**config.mk**
```make
export PLATFORM = asap7
export DESIGN_NAME = fixed_point_seq_divider_flat
export DESIGN_NICKNAME = d
export VERILOG_FILES = /design/src/rtl/fixed_point_seq_divider_if.sv /design/src/rtl/fixed_point_seq_divider.sv /design/src/flat_wrapper.sv
export SDC_FILE = /design/constraint.sdc
export NUM_CORES = 1
export LEC_CHECK = 0
export ABC_AREA = 1
export BUFFER_PORTS_ARGS = -buffer_cell BUFx2_ASAP7_75t_R
export CORE_ASPECT_RATIO = 0.5
export CORE_MARGIN = 1
export CORE_UTILIZATION = 40
export CORNER = TC
export DETAILED_ROUTE_END_ITERATION = 8
export PLACE_DENSITY = 0.59
export SETUP_SLACK_MARGIN = 5.0
export SYNTH_ARGS = -nofsm -noshare
export SYNTH_HDL_FRONTEND = slang
export SYNTH_SLANG_ARGS = --single-unit
```
**constraint.sdc**
```tcl
# times in ps, capacitances in fF
create_clock -name clock -period 290 [get_ports clock]
set_input_delay 43.5 -clock clock [delete_from_list [all_inputs] [get_ports clock]]
set_output_delay 43.5 -clock clock [all_outputs]
set_load 2 [all_outputs]
```
**src/rtl/fixed_point_seq_divider_if.sv**
```systemverilog
// Operand/result handshake bundle for the sequential fixed-point divider.
// The master side supplies operands and accepts results; the divider is the slave.
interface fixed_point_seq_divider_if #(
  parameter int W = 17
);
  logic         in_valid;
  logic         in_ready;
  logic [W-1:0] dividend;
  logic [W-1:0] divisor;
  logic         out_valid;
  logic         out_ready;
  logic [W-1:0] quotient;
  logic         overflow;
  logic         div_by_zero;

  modport master (
    output in_valid, dividend, divisor, out_ready,
    input  in_ready, out_valid, quotient, overflow, div_by_zero
  );

  modport slave (
    input  in_valid, dividend, divisor, out_ready,
    output in_ready, out_valid, quotient, overflow, div_by_zero
  );
endinterface

```
**src/rtl/fixed_point_seq_divider.sv**
```systemverilog
// Iterative Qm.f divider: q = (a << FRAC_W) / b, one restoring radix-2 step per clock,
// with magnitude/sign split, saturation and divide-by-zero reporting.
module fixed_point_seq_divider #(
  parameter int INT_W  = 10,
  parameter int FRAC_W = 7,
  parameter bit SIGNED = 1'b1
) (
  input logic                  clock,
  input logic                  resetn,
  fixed_point_seq_divider_if.slave bus
);
  localparam int W     = INT_W + FRAC_W;
  localparam int N     = W + FRAC_W;
  localparam int CNT_W = $clog2(N);

  localparam logic [W-1:0] MAX_POS = SIGNED ? {1'b0, {(W-1){1'b1}}} : {W{1'b1}};
  localparam logic [W-1:0] MIN_NEG = {1'b1, {(W-1){1'b0}}};
  localparam logic [N-1:0] POS_LIM = {{FRAC_W{1'b0}}, MAX_POS};
  localparam logic [N-1:0] NEG_LIM = {{FRAC_W{1'b0}}, MIN_NEG};

  typedef enum logic [2:0] {IDLE, PREP, ITER, FIX, DONE} state_t;

  state_t             state, state_nxt;
  logic [W-1:0]       a_q, b_q;
  logic [W-1:0]       bmag;
  logic [W-1:0]       rem;
  logic [N-1:0]       shreg;
  logic [CNT_W-1:0]   cnt;
  logic               a_neg, res_neg, bzero;
  logic [W-1:0]       quot_reg;
  logic               ovf_reg, dbz_reg, out_vld;

  logic [W:0]         rem_sh;
  logic [W-1:0]       diff;
  logic               ge;

  // Unsigned W-bit magnitude; -2^(W-1) maps onto 2^(W-1) without wrapping.
  function automatic logic [W-1:0] magnitude(input logic [W-1:0] v);
    if (SIGNED && v[W-1]) return $unsigned(-$signed(v));
    return v;
  endfunction

  // Returns {overflow, quotient} for a quotient magnitude and result sign.
  function automatic logic [W:0] saturate(input logic [N-1:0] mag, input logic neg);
    logic [W-1:0] low;
    low = mag[W-1:0];
    if (neg) begin
      if (mag > NEG_LIM) return {1'b1, MIN_NEG};
      return {1'b0, $unsigned(-$signed(low))};
    end
    if (mag > POS_LIM) return {1'b1, MAX_POS};
    return {1'b0, low};
  endfunction

  function automatic logic [W-1:0] div0_value(input logic neg);
    return neg ? MIN_NEG : MAX_POS;
  endfunction

  assign bus.in_ready    = (state == IDLE);
  assign bus.out_valid   = out_vld;
  assign bus.quotient    = quot_reg;
  assign bus.overflow    = ovf_reg;
  assign bus.div_by_zero = dbz_reg;

  always_ff @(posedge clock or negedge resetn) begin
    if (!resetn) state <= IDLE;
    else         state <= state_nxt;
  end

  always_comb begin
    state_nxt = state;
    case (state)
      IDLE:    if (bus.in_valid) state_nxt = PREP;
      PREP:    state_nxt = (b_q == '0) ? FIX : ITER;
      ITER:    if (cnt == '0) state_nxt = FIX;
      FIX:     state_nxt = DONE;
      DONE:    if (bus.out_ready) state_nxt = IDLE;
      default: state_nxt = IDLE;
    endcase
  end

  // Restoring step: the remainder stays below |b|, so the W-bit difference is exact.
  always_comb begin
    rem_sh = {rem, shreg[N-1]};
    ge     = (rem_sh >= {1'b0, bmag});
    diff   = rem_sh[W-1:0] - bmag;
  end

  always_ff @(posedge clock or negedge resetn) begin
    if (!resetn) begin
      a_q      <= '0;
      b_q      <= '0;
      bmag     <= '0;
      rem      <= '0;
      shreg    <= '0;
      cnt      <= '0;
      a_neg    <= 1'b0;
      res_neg  <= 1'b0;
      bzero    <= 1'b0;
      quot_reg <= '0;
      ovf_reg  <= 1'b0;
      dbz_reg  <= 1'b0;
      out_vld  <= 1'b0;
    end else begin
      case (state)
        IDLE: begin
          if (bus.in_valid) begin
            a_q <= bus.dividend;
            b_q <= bus.divisor;
          end
        end
        PREP: begin
          a_neg   <= SIGNED && a_q[W-1];
          res_neg <= SIGNED && (a_q[W-1] ^ b_q[W-1]);
          bzero   <= (b_q == '0);
          bmag    <= magnitude(b_q);
          rem     <= '0;
          shreg   <= {magnitude(a_q), {FRAC_W{1'b0}}};
          cnt     <= CNT_W'(N - 1);
        end
        ITER: begin
          rem   <= ge ? diff : rem_sh[W-1:0];
          shreg <= {shreg[N-2:0], ge};
          cnt   <= cnt - CNT_W'(1);
        end
        FIX: begin
          if (bzero) begin
            quot_reg <= div0_value(a_neg);
            ovf_reg  <= 1'b0;
            dbz_reg  <= 1'b1;
          end else begin
            {ovf_reg, quot_reg} <= saturate(shreg, res_neg);
            dbz_reg             <= 1'b0;
          end
          out_vld <= 1'b1;
        end
        DONE: begin
          if (bus.out_ready) out_vld <= 1'b0;
        end
        default: ;
      endcase
    end
  end
endmodule

```
**src/flat_wrapper.sv**
```systemverilog
// flat-port wrapper written by rule: the top's interface ports become plain ports
module fixed_point_seq_divider_flat 
#(
  parameter int INT_W  = 10,
  parameter int FRAC_W = 7,
  parameter bit SIGNED = 1'b1
)
  (clock, resetn, bus_in_valid, bus_dividend, bus_divisor, bus_out_ready, bus_in_ready, bus_out_valid, bus_quotient, bus_overflow, bus_div_by_zero);
  fixed_point_seq_divider_if #(.W(17)) bus_i ();
  input logic clock;
  input logic resetn;
  input wire logic [$bits(bus_i.in_valid)-1:0] bus_in_valid;
  input wire logic [$bits(bus_i.dividend)-1:0] bus_dividend;
  input wire logic [$bits(bus_i.divisor)-1:0] bus_divisor;
  input wire logic [$bits(bus_i.out_ready)-1:0] bus_out_ready;
  output wire logic [$bits(bus_i.in_ready)-1:0] bus_in_ready;
  output wire logic [$bits(bus_i.out_valid)-1:0] bus_out_valid;
  output wire logic [$bits(bus_i.quotient)-1:0] bus_quotient;
  output wire logic [$bits(bus_i.overflow)-1:0] bus_overflow;
  output wire logic [$bits(bus_i.div_by_zero)-1:0] bus_div_by_zero;
  assign bus_i.in_valid = bus_in_valid;
  assign bus_i.dividend = bus_dividend;
  assign bus_i.divisor = bus_divisor;
  assign bus_i.out_ready = bus_out_ready;
  assign bus_in_ready = bus_i.in_ready;
  assign bus_out_valid = bus_i.out_valid;
  assign bus_quotient = bus_i.quotient;
  assign bus_overflow = bus_i.overflow;
  assign bus_div_by_zero = bus_i.div_by_zero;
  fixed_point_seq_divider #(.INT_W(INT_W), .FRAC_W(FRAC_W), .SIGNED(SIGNED)) u_core (.clock(clock), .resetn(resetn), .bus(bus_i));
endmodule
```
; Yosys cells after proc, flatten, opt, wreduce, memory -nomap -nowiden
; Cells that the tools add are included.
[classes]
n_addsub = 5
n_lt_le_gt_ge = 3
n_eq_ne = 7
muxes = 40
bitwise = 1
n_reduce_logical = 8
[op_table]
columns = cell, count
row1 = two-way mux 17 bit, 7
row2 = two-way mux 18 bit, 6
row3 = negation 17 bit, 3
row4 = case mux 24 bit (2 select lines), 1
row5 = case mux 17 bit (2 select lines), 1
row6 = greater-than comparator 24 x 16 -> 1 bit (second input constant), 1
row7 = greater-than comparator 24 x 17 -> 1 bit (second input constant), 1
row8 = two-way mux 1 bit, 19
row9 = greater-or-equal comparator 18 x 17 -> 1 bit, 1
row10 = logical NOT 17 bit, 1
row11 = subtractor 17 bit, 1
row12 = case mux 3 bit (5 select lines), 1
row13 = case mux 5 bit (2 select lines), 1
row14 = two-way mux 3 bit, 3
row15 = equality test 3 x 2 -> 1 bit (second input constant), 2
row16 = logical NOT 5 bit, 1
row17 = subtractor 5 x 1 -> 5 bit (second input constant), 1
row18 = inequality test 2 bit (second input constant), 2
row19 = AND reduction 2 bit, 2
row20 = nonzero test 2 bit, 2
row21 = equality test 3 x 1 -> 1 bit (second input constant), 1
row22 = equality test 3 bit (second input constant), 1
row23 = logical NOT 3 bit, 1
row24 = AND reduction 3 bit, 1
row25 = other kinds (3), 3
[totals]
reg_bits = 123
output_inout_bits = 21
word_cells = 78

; Longest topological paths before layout
; Gate-level depths: netlist (run 1).
[depth]
ltp_word = 11
mapped_depth = 12
ltp_nobuf = 12

; Worst setup path before layout (run 1)
; No wires, ideal clock.
[synth_path]
path_type = register -> register
start = reg u_core.shreg[23]
end = reg u_core.rem[12]
setup_ps = 22.9
t_arrival_ps = 293.6
required_time_ps = 267.1
slack_ps = -26.5
path_stages_with_launch = 13
path_buffers = 1
period_less_slack_ps = 316.5
cell_sequence = DFFASRHQNx1 > BUFx2 > NAND2x1 > INVx1 > FAx1 > INVx1 > NOR2x1 > OAI21x1 > OAI21x1 > AOI21x1 > XNOR2x2 > NOR2x1 > OAI21x1
[synth_between]
elab_chain_len = 3
word_cells_on_any_way = 4
cone_classes = 1 x add/sub / 1 x order compare / 2 x mux
[synth_rtl]
columns = item, line
row1 = from (decl), fixed_point_seq_divider.sv:27  ; logic [N-1:0] shreg;
row2 = from (signal assigned), fixed_point_seq_divider.sv:118  ; shreg <= {magnitude(a_q), {FRAC_W{1'b0}}};
row3 = from (signal assigned), fixed_point_seq_divider.sv:123  ; shreg <= {shreg[N-2:0], ge};
row4 = subtractor 17 bit / greater-or-equal comparator 18 x 17 -> 1 bit (equally long branches), "fixed_point_seq_divider.sv:86, fixed_point_seq_divider.sv:85"
row5 = two-way mux 17 bit *, fixed_point_seq_divider.sv:122  ; rem <= ge ? diff : rem_sh[W-1:0];
row6 = case mux 17 bit (2 select lines) *, fixed_point_seq_divider.sv:105  ; case (state)
row7 = to (signal assigned), fixed_point_seq_divider.sv:122
row8 = to (decl), fixed_point_seq_divider.sv:26  ; logic [W-1:0] rem;
; Mark *: on every way between the ends. The rest lies on a longest branch, timed or not.
; A chain may end at the register's enable or synchronous reset.

; Worst setup path after layout (run 1)
[layout_path]
start = reg u_core.bmag[2]
end = reg u_core.rem[15]
[layout_between]
elab_chain_len = 3
word_cells_on_any_way = 4
cone_classes = 1 x add/sub / 1 x order compare / 2 x mux
[layout_rtl]
columns = item, line
row1 = from (decl), fixed_point_seq_divider.sv:25  ; logic [W-1:0] bmag;
row2 = from (signal assigned), fixed_point_seq_divider.sv:116  ; bmag <= magnitude(b_q);
row3 = subtractor 17 bit / greater-or-equal comparator 18 x 17 -> 1 bit (equally long branches), "fixed_point_seq_divider.sv:86, fixed_point_seq_divider.sv:85"
row4 = two-way mux 17 bit *, fixed_point_seq_divider.sv:122
row5 = case mux 17 bit (2 select lines) *, fixed_point_seq_divider.sv:105
; Marked as above.

==> summary.md, run 1 <==
| Metric | Value |
|---|---|
| Worst hold path type | input pin to register |
| Drt drc | 0 |
| Largest stage delay on the critical path | 76 ps |
| Kind of launch point of the worst setup path | register |
| Router iterations before antenna repair | 3 |
| Number of cells on the worst reg-to-reg path | 10 |
| Number of max-capacitance violations reported | 0 |
| Storage cell area | 46.6 um^2 |
| First-iteration detailed-routing DRC count | 174 |
| Clock Root Buffer | BUFx8_ASAP7_75t_R |
| Area share of the largest cell type after synthesis | 37.8% |
| Full die area | 387 um^2 |
| Worst min-delay path endpoint | u_core.a_q[15]$_DFFE_PN0P_ |
| Starting density of the core | 40.9% |
| Fraction of registers with async set or reset after synthesis | 100% |
| Achievable clock frequency | 3230 MHz |
| First-pass GRT wire length | 4150 um |
| Routed wire length | 2570 um |
| Die outline width | 26.8 um |
| Worst Min Path Start | bus_dividend[15] |
| WHS Path Cells | 3 |
| Mean routed wirelength per cell | 1.86 um |
| Most frequent cells in the layout | BUFx3_ASAP7_75t_R, DFFASRHQNx1_ASAP7_75t_R, TIEHIx1_ASAP7_75t_R, INVx1_ASAP7_75t_R, BUFx2_ASAP7_75t_R |
| Remaining Overflow, GRT | 0 |
| CTS buffer count | 17 |
| Violations in the final reports | negative setup slack |
| Status | finished with violations |
| Warnings, synthesis | 1 |
| Startpoint-to-endpoint class of the critical path | register to register |
| Worst hold slack | 3.78 ps |
| Antenna viol nets, final | 0 |
| Endpoint kind of the worst setup timing path | register |
| Beginning of the worst register-to-register path | u_core.bmag[2]$_DFFE_PN0P_ |
| Clock latency on the worst-skew pair | 80 ps |
| Syn Inst Count | 913 |
| Fin nets | 1314 |
| Final setup violating endpoints | 18 |
| Yosys top cell by area | DFFASRHQNx1_ASAP7_75t_R |
| Number of cell rows | 45 |
| Number of fillers in the final layout | 1567 |
| Share of final-layout standard cells stronger than drive strength 1 | 38.1% |
| Total routing resource utilization after global routing | 8.23% |
| Maximum number of pins on one net before global-route repair | 51 |
| Clock slew seen by the registers of the worst setup and hold paths | 12 ps |
| Dominant synthesized flop cell | DFFASRHQNx1_ASAP7_75t_R |
| Boundary pin count | 59 |
| Minimum setup slack among reg-to-reg paths | -20 ps |
| Data arrival time of the worst path | 368 ps |
| H-tree level count | 4 |
| Mean cell area of the mapped netlist | 0.135 um^2 |
| CP Cell Sequence | XOR2x2 > INVx2 > NAND2x2 > NOR2x1 > NAND2x2 > NOR3x1 > NOR2x2 > BUFx6f > NOR3x1 > OAI21x1 |
| VDD IR-drop max | 9.49 mV |
| Cell area after technology mapping | 123 um^2 |
| Total power per unit cell area | 31900 mW/mm^2 |
| Highest-delay cell along the critical path | DFFASRHQNx1_ASAP7_75t_R |
| Detailed placer's ending HPWL | 1940 um |
| Die height | 14.4 um |
| Min setup slack post-route | -20.0 ps |
| CTS tree | done |
| Number of max-slew violations in the final report | 0 |
| Quantity of I/O buffers inserted on ports | 58 |
| Number of register bits inferred by synthesis | 123 |
| Distinct cell type count of the synthesized netlist | 35 |
| Leading post-synthesis cells by cell area | DFFASRHQNx1_ASAP7_75t_R, OAI21x1_ASAP7_75t_R, XOR2x2_ASAP7_75t_R, AO21x1_ASAP7_75t_R, NOR2x1_ASAP7_75t_R |
| Post-layout minimum cycle time | 310 ps |
| Count of endpoints failing hold in the final timing report | 0 |
| Area taken by multi-input logic gates | 68.4 um^2 |
| Via count of the first global-routing pass | 8580 |
| Required time of the worst setup path | 348 ps |
| Buffer levels on the longest clock path | 2 |
| Global placement routability congestion | 0.569 |
| Number of diodes added for antenna fixing | 0 |
| Sequential-to-total area share from yosys stat | 37.8% |
| Most common library cell in the layout ignoring fill and taps | BUFx3_ASAP7_75t_R |
| Worst-path maximum fanout | 8 |
| Worst slew margin relative to its limit | 62.6% |
| Via count normalized by instance count | 6.62 |
| Transition time at the pin with the least slew margin | 120 ps |
| Post-route clock period utilization | 107% |
| Core box area | 301 um^2 |
| Number of sinks on the clock net | 123 |
| RSZ-0062 raised after global routing | yes |
| Worst reg2reg path endpoint | u_core.rem[15]$_DFFE_PN0P_ |
| Post-Place Worst Slack | -28.5 ps |
| Total number of vias | 9127 |
| Leakage power total | 0.123 uW |
| Synth-to-layout area growth | 29.3% |
| Skew final | 7.48 ps |
==> worst max path at each step <==
stage | end | slack (ps) | start | cells after the start
global route | u_core.rem[11]$_DFFE_PN0P_ | -31 | u_core.bmag[2]$_DFFE_PN0P_ | 10
CTS | u_core.rem[13]$_DFFE_PN0P_ | -24 | u_core.rem[5]$_DFFE_PN0P_ | 12
global placement | u_core.rem[11]$_DFFE_PN0P_ | -26 | u_core.rem[5]$_DFFE_PN0P_ | 11
finish | u_core.rem[15]$_DFFE_PN0P_ | -20 | u_core.bmag[2]$_DFFE_PN0P_ | 10
detailed placement | u_core.rem[11]$_DFFE_PN0P_ | -28 | u_core.rem[5]$_DFFE_PN0P_ | 11
floorplan | u_core.rem[11]$_DFFE_PN0P_ | -18 | u_core.rem[4]$_DFFE_PN0P_ | 9
==> flip-flops by register name, summed over array words and instances, names as in the netlist, 3 cells and up <==
name / flops
u_core.a_q: 17
u_core.b_q: 17
u_core.bmag: 17
u_core.bus.quotient: 17
u_core.cnt: 5
u_core.rem: 17
u_core.shreg: 24
u_core.state: 3
==> layer usage <==
metal  global-route usage (%)  vias up  routed length [um]
M1                          -     3579                   -
M3                       17.1      376                1300
M7                          0        -                   0
M6                          0        0                   0
M5                       2.12        0                  69
M2                       18.7     5106                1010
M4                       2.03       66                 183
==> metrics by stage <==
step                power, uW  utilization (%)  cells  instance area (um^2)  TNS (ps)
floorplan                3480                -   1035                   129      -310
global placement         4200             48.5   1286                   146      -285
detailed placement       4220             48.5   1286                   146      -327
CTS                      5050             52.3   1363                   158      -323
global route             5290             52.9   1378                   159      -550
finish                   5080             52.9   1378                   159      -307
==> cells by family after synthesis <==
| group | count (synthesis) | share of synthesized area (%) |
|---|---|---|
| and+or+nand+nor | 267 | 20.7 |
| DFF | 123 | 37.8 |
| adders and majority gates | 1 | 0.166 |
| other | 1 | 0.0355 |
| AOI/OAI and AO/OA | 284 | 25.2 |
| buffers and inverters | 171 | 7.43 |
| xor gates and xnor gates | 66 | 8.60 |
==> report_power, final <==
group / internal, uW / switching [uW]
Clock: 486 / 255
Sequential: 807 / 188
Combinational: 1670 / 1680
==> Yosys cell counts (all sizes together), types with 15 or more instances <==
cell,n
DFFASRHQN,123
AO21,74
XOR2,44
AND3,41
XNOR2,22
NOR2,77
AOI21,45
OR3,15
NAND2,71
BUF,42
OAI21,79
AND2,40
OA21,52
INV,129
==> layout make-up <==
| type | instances | area share (%) |
|---|---|---|
| multi-input combinational | 618 | 42.9 |
| sequential | 123 | 29.3 |
| timing repair buffer | 263 | 14.6 |
| clock buffer | 25 | 4.15 |
| inverter | 129 | 3.62 |
| tie | 123 | 3.38 |
| tap | 90 | 1.65 |
| clock inverter | 7 | 0.384 |
==> worst max-delay path, delay by kind of cell (launching register included) <==
kind	cells	cell delay [ps]
flip-flops	1	76
AO/OA/AOI/OAI	1	13
XOR/XNOR	1	48
AND/OR/NAND/NOR	6	107
buffers and inverters	2	39
==> repair_timing <==
| action | in CTS | in global routing |
|---|---|---|
| resized for setup | 15 | 14 |
| endpoints found under the hold margin | 61 | 1 |
| setup endpoints to repair | 27 | 42 |
| gates cloned | 1 | 2 |
| setup buffers | 11 | 12 |
| pin swaps | 20 | 19 |
| hold buffers | 34 | 1 |
(Power assumes the default switching activity.)
==> run 2: changes to the inputs <==
--- a/constraint.sdc
+++ b/constraint.sdc
@@ -4,2 +4,2 @@
 set_output_delay 43.5 -clock clock [all_outputs]
-set_load 2 [all_outputs]
+set_load 1 [all_outputs]
==> run 2 against run 1 <==
Compared with the run above: core utilization barely moved; design area barely moved; die area unchanged; via count about the same; the flow still finishes with violations (negative setup slack); largest power group unchanged; fmax rose by 0.30%; critical path depth stayed put; flip-flop and latch count did not move; total power fell by 0.49%; worst hold slack lost 0.42 ps; largest cell class unchanged; combinational power barely moved; global-route usage is essentially flat.
==> summary.md, run 2 (same netlist as run 1, synthesis figures left out) <==
| Metric | Value |
|---|---|
| Boundary pin count | 59 |
| Share of final-layout standard cells stronger than drive strength 1 | 38.1% |
| Number of sinks on the clock net | 123 |
| Quantity of I/O buffers inserted on ports | 58 |
| Skew final | 7.52 ps |
| Register with the most flip-flops | u_core.shreg |
| Required time of the worst setup path | 348 ps |
| Via count normalized by instance count | 6.63 |
| Number of cell rows | 45 |
| Number of instances in the placed design | 1286 |
| VDD IR-drop max | 9.51 mV |
| Most frequent cells in the layout | BUFx3_ASAP7_75t_R, DFFASRHQNx1_ASAP7_75t_R, TIEHIx1_ASAP7_75t_R, INVx1_ASAP7_75t_R, BUFx2_ASAP7_75t_R |
| Transition time at the pin with the least slew margin | 119 ps |
| Post-layout minimum cycle time | 309 ps |
| First-pass GRT wire length | 4140 um |
| Fin cells | 1377 |
| Total power per unit cell area | 31700 mW/mm^2 |
| Mean routed wirelength per cell | 1.85 um |
| Number of max-slew violations in the final report | 0 |
| Fin nets | 1313 |
| First-iteration detailed-routing DRC count | 179 |
| Drt drc | 0 |
| WHS Path Cells | 3 |
| Achievable clock frequency | 3240 MHz |
| Routed wire length | 2550 um |
| Minimum setup slack among reg-to-reg paths | -19 ps |
| Count of endpoints failing hold in the final timing report | 0 |
| Buffer levels on the longest clock path | 2 |
| H-tree level count | 4 |
| Worst-path maximum fanout | 8 |
| Post-route clock period utilization | 107% |
| Global placement routability congestion | 0.569 |
| Min setup slack post-route | -19.1 ps |
| Endpoint kind of the worst setup timing path | register |
| Number of max-capacitance violations reported | 0 |
| Router iterations before antenna repair | 3 |
| Total routing resource utilization after global routing | 8.22% |
| Remaining Overflow, GRT | 0 |
| Worst hold path type | input pin to register |
| Starting density of the core | 40.9% |
| Final setup violating endpoints | 18 |
| Number of diodes added for antenna fixing | 0 |
| Detailed placer's ending HPWL | 1940 um |
| Die outline width | 26.8 um |
| Clock latency on the worst-skew pair | 80 ps |
| Total number of vias | 9131 |
| Number of fillers in the final layout | 1566 |
| Most common library cell in the layout ignoring fill and taps | BUFx3_ASAP7_75t_R |
| Die height | 14.4 um |
| Maximum number of pins on one net before global-route repair | 51 |
| Startpoint-to-endpoint class of the critical path | register to register |
| Full die area | 387 um^2 |
| CTS buffer count | 17 |
| Clock slew seen by the registers of the worst setup and hold paths | 12 ps |
| Synth-to-layout area growth | 29.2% |
| Kind of launch point of the worst setup path | register |
| Worst slew margin relative to its limit | 62.8% |
| Setup TNS | -297 ps |
| Status | finished with violations |
| Leakage power total | 0.123 uW |
| Number of cells on the worst reg-to-reg path | 10 |
| Antenna viol nets, final | 0 |
| Clock Root Buffer | BUFx8_ASAP7_75t_R |
| RSZ-0062 raised after global routing | yes |
| Max reg flops | 24 |
| CTS tree | done |
| Violations in the final reports | negative setup slack |
| Via count of the first global-routing pass | 8572 |
| Core box area | 301 um^2 |
| Data arrival time of the worst path | 367 ps |
==> run 2: metal layers <==
metal  vias up  GRT usage [%]  wire length [um]
M1        3577              -                 -
M2        5156           18.7              1020
M3         335           17.0              1290
M4          63           2.03               163
M5           0           2.10                68
M6           0              0                 0
M7           -              0                 0
==> run 2: critical path, cell delays in order, from the launching register on <==
cell,delay [ps]
DFFASRHQNx1_ASAP7_75t_R,76
XOR2x2_ASAP7_75t_R,48
INVx2_ASAP7_75t_R,10
NAND2x2_ASAP7_75t_R,13
NOR2x1_ASAP7_75t_R,16
NAND2x2_ASAP7_75t_R,14
NOR3x1_ASAP7_75t_R,19
NOR2x2_ASAP7_75t_R,26
BUFx6f_ASAP7_75t_R,29
NOR3x1_ASAP7_75t_R,19
OAI21x1_ASAP7_75t_R,13
==> run 2: final timing paths <==
path                                                       endpoint                              from
worst min-delay path                     u_core.a_q[15]$_DFFE_PN0P_                  bus_dividend[15]
worst max-delay path                     u_core.rem[15]$_DFFE_PN0P_        u_core.bmag[2]$_DFFE_PN0P_
worst max register to register           u_core.rem[15]$_DFFE_PN0P_        u_core.bmag[2]$_DFFE_PN0P_
worst min register to register     u_core.bus.out_valid$_DFFE_PN0P_  u_core.bus.out_valid$_DFFE_PN0P_
min in group asynchronous                 u_core.a_q[1]$_DFFE_PN0P_                            resetn
max in group asynchronous       u_core.bus.quotient[15]$_DFFE_PN0P_                            resetn
==> run 2: layout make-up <==
cell class	instances	area (um^2)	area share (%)
Clock buffer	25	6.62	4.16
Clock inverter	7	0.612	0.384
Inverter	129	5.77	3.62
Multi-Input combinational cell	618	68.4	43.0
Sequential cell	123	46.6	29.3
Tap cell	90	2.62	1.65
Tie cell	123	5.38	3.38
Timing Repair Buffer	262	23.2	14.6
==> run 2: where the power goes <==
group	switching [uW]	total, uW	internal, uW
combinational	1660	3320	1660
sequential	188	995	807
clock	255	741	486
total	2100	5050	2950
==> run 2: timing repair <==
item / 4_1_cts / 5_1_grt
cloned: 1 / 1
pin swaps: 20 / 19
setup buffers: 11 / 12
hold endpoints to repair: 61 / 1
hold buffers: 34 / 1
endpoints found under the setup margin: 27 / 42
resized for setup: 13 / 16
==> run 2: per-stage QoR <==
stage / hold slack (ps) / utilization, % / cell area [um^2] / power [uW] / worst slack, ps
floorplan: 22.3 / - / 129 / 3460 / -17.8
global placement: 57.1 / 48.5 / 146 / 4180 / -25.6
detailed placement: 58.8 / 48.5 / 146 / 4200 / -28.5
CTS: 0.843 / 52.3 / 157 / 5030 / -23.9
global route: 0.434 / 52.9 / 159 / 5260 / -30.6
finish: 3.35 / 52.9 / 159 / 5050 / -19.1
==> run 3: changes to the inputs <==
BUFFER_PORTS_ARGS = default   (was -buffer_cell BUFx2_ASAP7_75t_R)
DONT_BUFFER_PORTS = 1   (was default)
PLACE_DENSITY = 0.57   (was 0.59)
==> run 3 against run 2 <==
Compared with the run above: the run still ends with negative setup slack unresolved; flip-flop and latch count stayed put; combinational power hardly changed; core utilization is 0.43 points lower; cell count is 1.1% lower; sequential power hardly changed; first-iteration DRC count is 21% lower; design area is 0.81% lower; critical path type unchanged; largest cell class unchanged.
==> summary.md, run 3 (same netlist as run 1, synthesis figures left out) <==
| Metric | Value |
|---|---|
| Post-layout minimum cycle time | 314 ps |
| Remaining Overflow, GRT | 0 |
| Number of max-slew violations in the final report | 0 |
| Endpoint kind of the worst setup timing path | register |
| Status | finished with violations |
| Global placement routability congestion | 0.560 |
| Achievable clock frequency | 3180 MHz |
| Required time of the worst setup path | 340 ps |
| Count of endpoints failing hold in the final timing report | 0 |
| Number of sinks on the clock net | 123 |
| Core box area | 301 um^2 |
| Beginning of the worst register-to-register path | u_core.rem[12]$_DFFE_PN0P_ |
| Drt drc | 0 |
| Routed wire length | 2590 um |
| Maximum number of pins on one net before global-route repair | 121 |
| Mean routed wirelength per cell | 1.90 um |
| Kind of launch point of the worst setup path | register |
| Minimum setup slack among reg-to-reg paths | -24 ps |
| CTS tree | done |
| Post-route clock period utilization | 108% |
| Via count of the first global-routing pass | 8476 |
| Critical path origin | u_core.rem[12]$_DFFE_PN0P_ |
| Starting density of the core | 40.9% |
| Skew final | 7.26 ps |
| Via count normalized by instance count | 6.62 |
| Worst hold slack | 2.97 ps |
| Violations in the final reports | negative setup slack |
| Number of cell rows | 45 |
| Worst-path maximum fanout | 8 |
| Buffer levels on the longest clock path | 2 |
| First-iteration detailed-routing DRC count | 141 |
| Synth-to-layout area growth | 28.2% |
| Clock latency on the worst-skew pair | 80 ps |
| Die outline width | 26.8 um |
| WHS Path Cells | 3 |
| Router iterations before antenna repair | 4 |
| Number of instances in the placed design | 1214 |
| Final setup violating endpoints | 18 |
| H-tree level count | 4 |
| First-pass GRT wire length | 4140 um |
| Detailed placer's ending HPWL | 1860 um |
| CTS buffer count | 17 |
| Setup TNS | -326 ps |
| Quantity of I/O buffers inserted on ports | 0 |
| Worst hold path type | input pin to register |
| Startpoint-to-endpoint class of the critical path | register to register |
| Fin cells | 1362 |
| Data arrival time of the worst path | 364 ps |
| Fin nets | 1299 |
| Total routing resource utilization after global routing | 8.28% |
| Number of max-capacitance violations reported | 0 |
| Clock Root Buffer | BUFx8_ASAP7_75t_R |
| Min setup slack post-route | -24.4 ps |
| Worst Min Path Start | bus_in_valid |
| Most common library cell in the layout ignoring fill and taps | BUFx3_ASAP7_75t_R |
| Number of diodes added for antenna fixing | 0 |
| Clock slew seen by the registers of the worst setup and hold paths | 12 ps |
| Worst min-delay path endpoint | u_core.a_q[14]$_DFFE_PN0P_ |
| Total number of vias | 9014 |
| Worst slew margin relative to its limit | 33.9% |
| Number of cells on the worst reg-to-reg path | 9 |
| Register with the most flip-flops | u_core.shreg |
| VDD IR-drop max | 8.72 mV |
| Full die area | 387 um^2 |
| Total power per unit cell area | 32100 mW/mm^2 |
| Die height | 14.4 um |
| Boundary pin count | 59 |
| Max reg flops | 24 |
| RSZ-0062 raised after global routing | yes |
| Transition time at the pin with the least slew margin | 211 ps |
| Post-Place Worst Slack | -23.9 ps |
| Most frequent cells in the layout | BUFx3_ASAP7_75t_R, INVx1_ASAP7_75t_R, DFFASRHQNx1_ASAP7_75t_R, TIEHIx1_ASAP7_75t_R, BUFx2_ASAP7_75t_R |
| Leakage power total | 0.122 uW |
| Worst reg2reg path endpoint | u_core.rem[1]$_DFFE_PN0P_ |
| Share of final-layout standard cells stronger than drive strength 1 | 37.4% |
| Antenna viol nets, final | 0 |
run 3: cell types whose count changed in the layout (fill, tap and decap cells not counted), moves of 3 or more:
| cell | previous run | this run |
|---|---|---|
| BUFx8_ASAP7_75t_R | 3 | 6 |
| INVx2_ASAP7_75t_R | 9 | 6 |
| BUFx10_ASAP7_75t_R | 6 | 2 |
| BUFx3_ASAP7_75t_R | 147 | 153 |
| BUFx6f_ASAP7_75t_R | 21 | 16 |
| BUFx2_ASAP7_75t_R | 93 | 81 |
| INVx1_ASAP7_75t_R | 120 | 123 |
run 3: metrics by stage:
step	cell area (um^2)	utilization [%]	total power, uW
floorplan	129	-	3460
global placement	141	46.7	4070
detailed placement	141	46.7	4080
CTS	155	51.6	4980
global route	158	52.5	5270
finish	158	52.5	5060
run 3: worst max path at each step:
stage / depth (start not counted) / end / slack, ps
global route: 12 / u_core.rem[16]$_DFFE_PN0P_ / -36
detailed placement: 9 / u_core.rem[2]$_DFFE_PN0P_ / -24
CTS: 9 / u_core.rem[1]$_DFFE_PN0P_ / -23
floorplan: 9 / u_core.rem[11]$_DFFE_PN0P_ / -18
finish: 9 / u_core.rem[1]$_DFFE_PN0P_ / -24
global placement: 12 / u_core.rem[12]$_DFFE_PN0P_ / -21
run 3: critical path, cell delays in order (launching register included):
cell and delay (ps):
DFFASRHQNx1_ASAP7_75t_R 70, XNOR2x2_ASAP7_75t_R 48, NAND2x2_ASAP7_75t_R 19, NOR2x2_ASAP7_75t_R 19, NAND2x2_ASAP7_75t_R 16, NOR3x1_ASAP7_75t_R 20
NOR2x2_ASAP7_75t_R 30, BUFx6f_ASAP7_75t_R 30, OAI21x1_ASAP7_75t_R 13, OAI22x1_ASAP7_75t_R 18
run 3: metal layers:
layer	GRT usage (%)	wire length [um]	part of all wire [%]	up-vias
M7	0	0	0	-
M3	17.3	1330	51	338
M5	2.23	73	2.8	0
M4	1.90	167	6.5	69
M1	-	-	-	3549
M6	0	0	0	0
M2	18.7	1020	39	5058
run 3: timing repair:
action / in CTS / in global routing
hold buffers: 75 / 2
pin swaps: 30 / 30
gates cloned: 1 / 1
hold endpoints to repair: 160 / 2
setup buffers: 18 / 20
setup endpoints to repair: 35 / 42
run 3: final cells by class:
| type | count | area [um^2] |
|---|---|---|
| clock inverter | 4 | 0.335 |
| multi-input combinational | 618 | 68.7 |
| sequential | 123 | 46.6 |
| tap | 90 | 2.62 |
| inverter | 129 | 5.73 |
| fill | 1575 | 143 |
| tie | 123 | 5.38 |
| timing repair buffer | 248 | 21.9 |
| clock buffer | 27 | 6.71 |
run 3: power breakdown:
| part | internal (uW) | switching [uW] | leakage, uW |
|---|---|---|---|
| Clock | 482 | 242 | 0.0106 |
| Combinational | 1670 | 1670 | 0.0906 |
| Sequential | 808 | 186 | 0.0207 |
| Total | 2960 | 2100 | 0.122 |
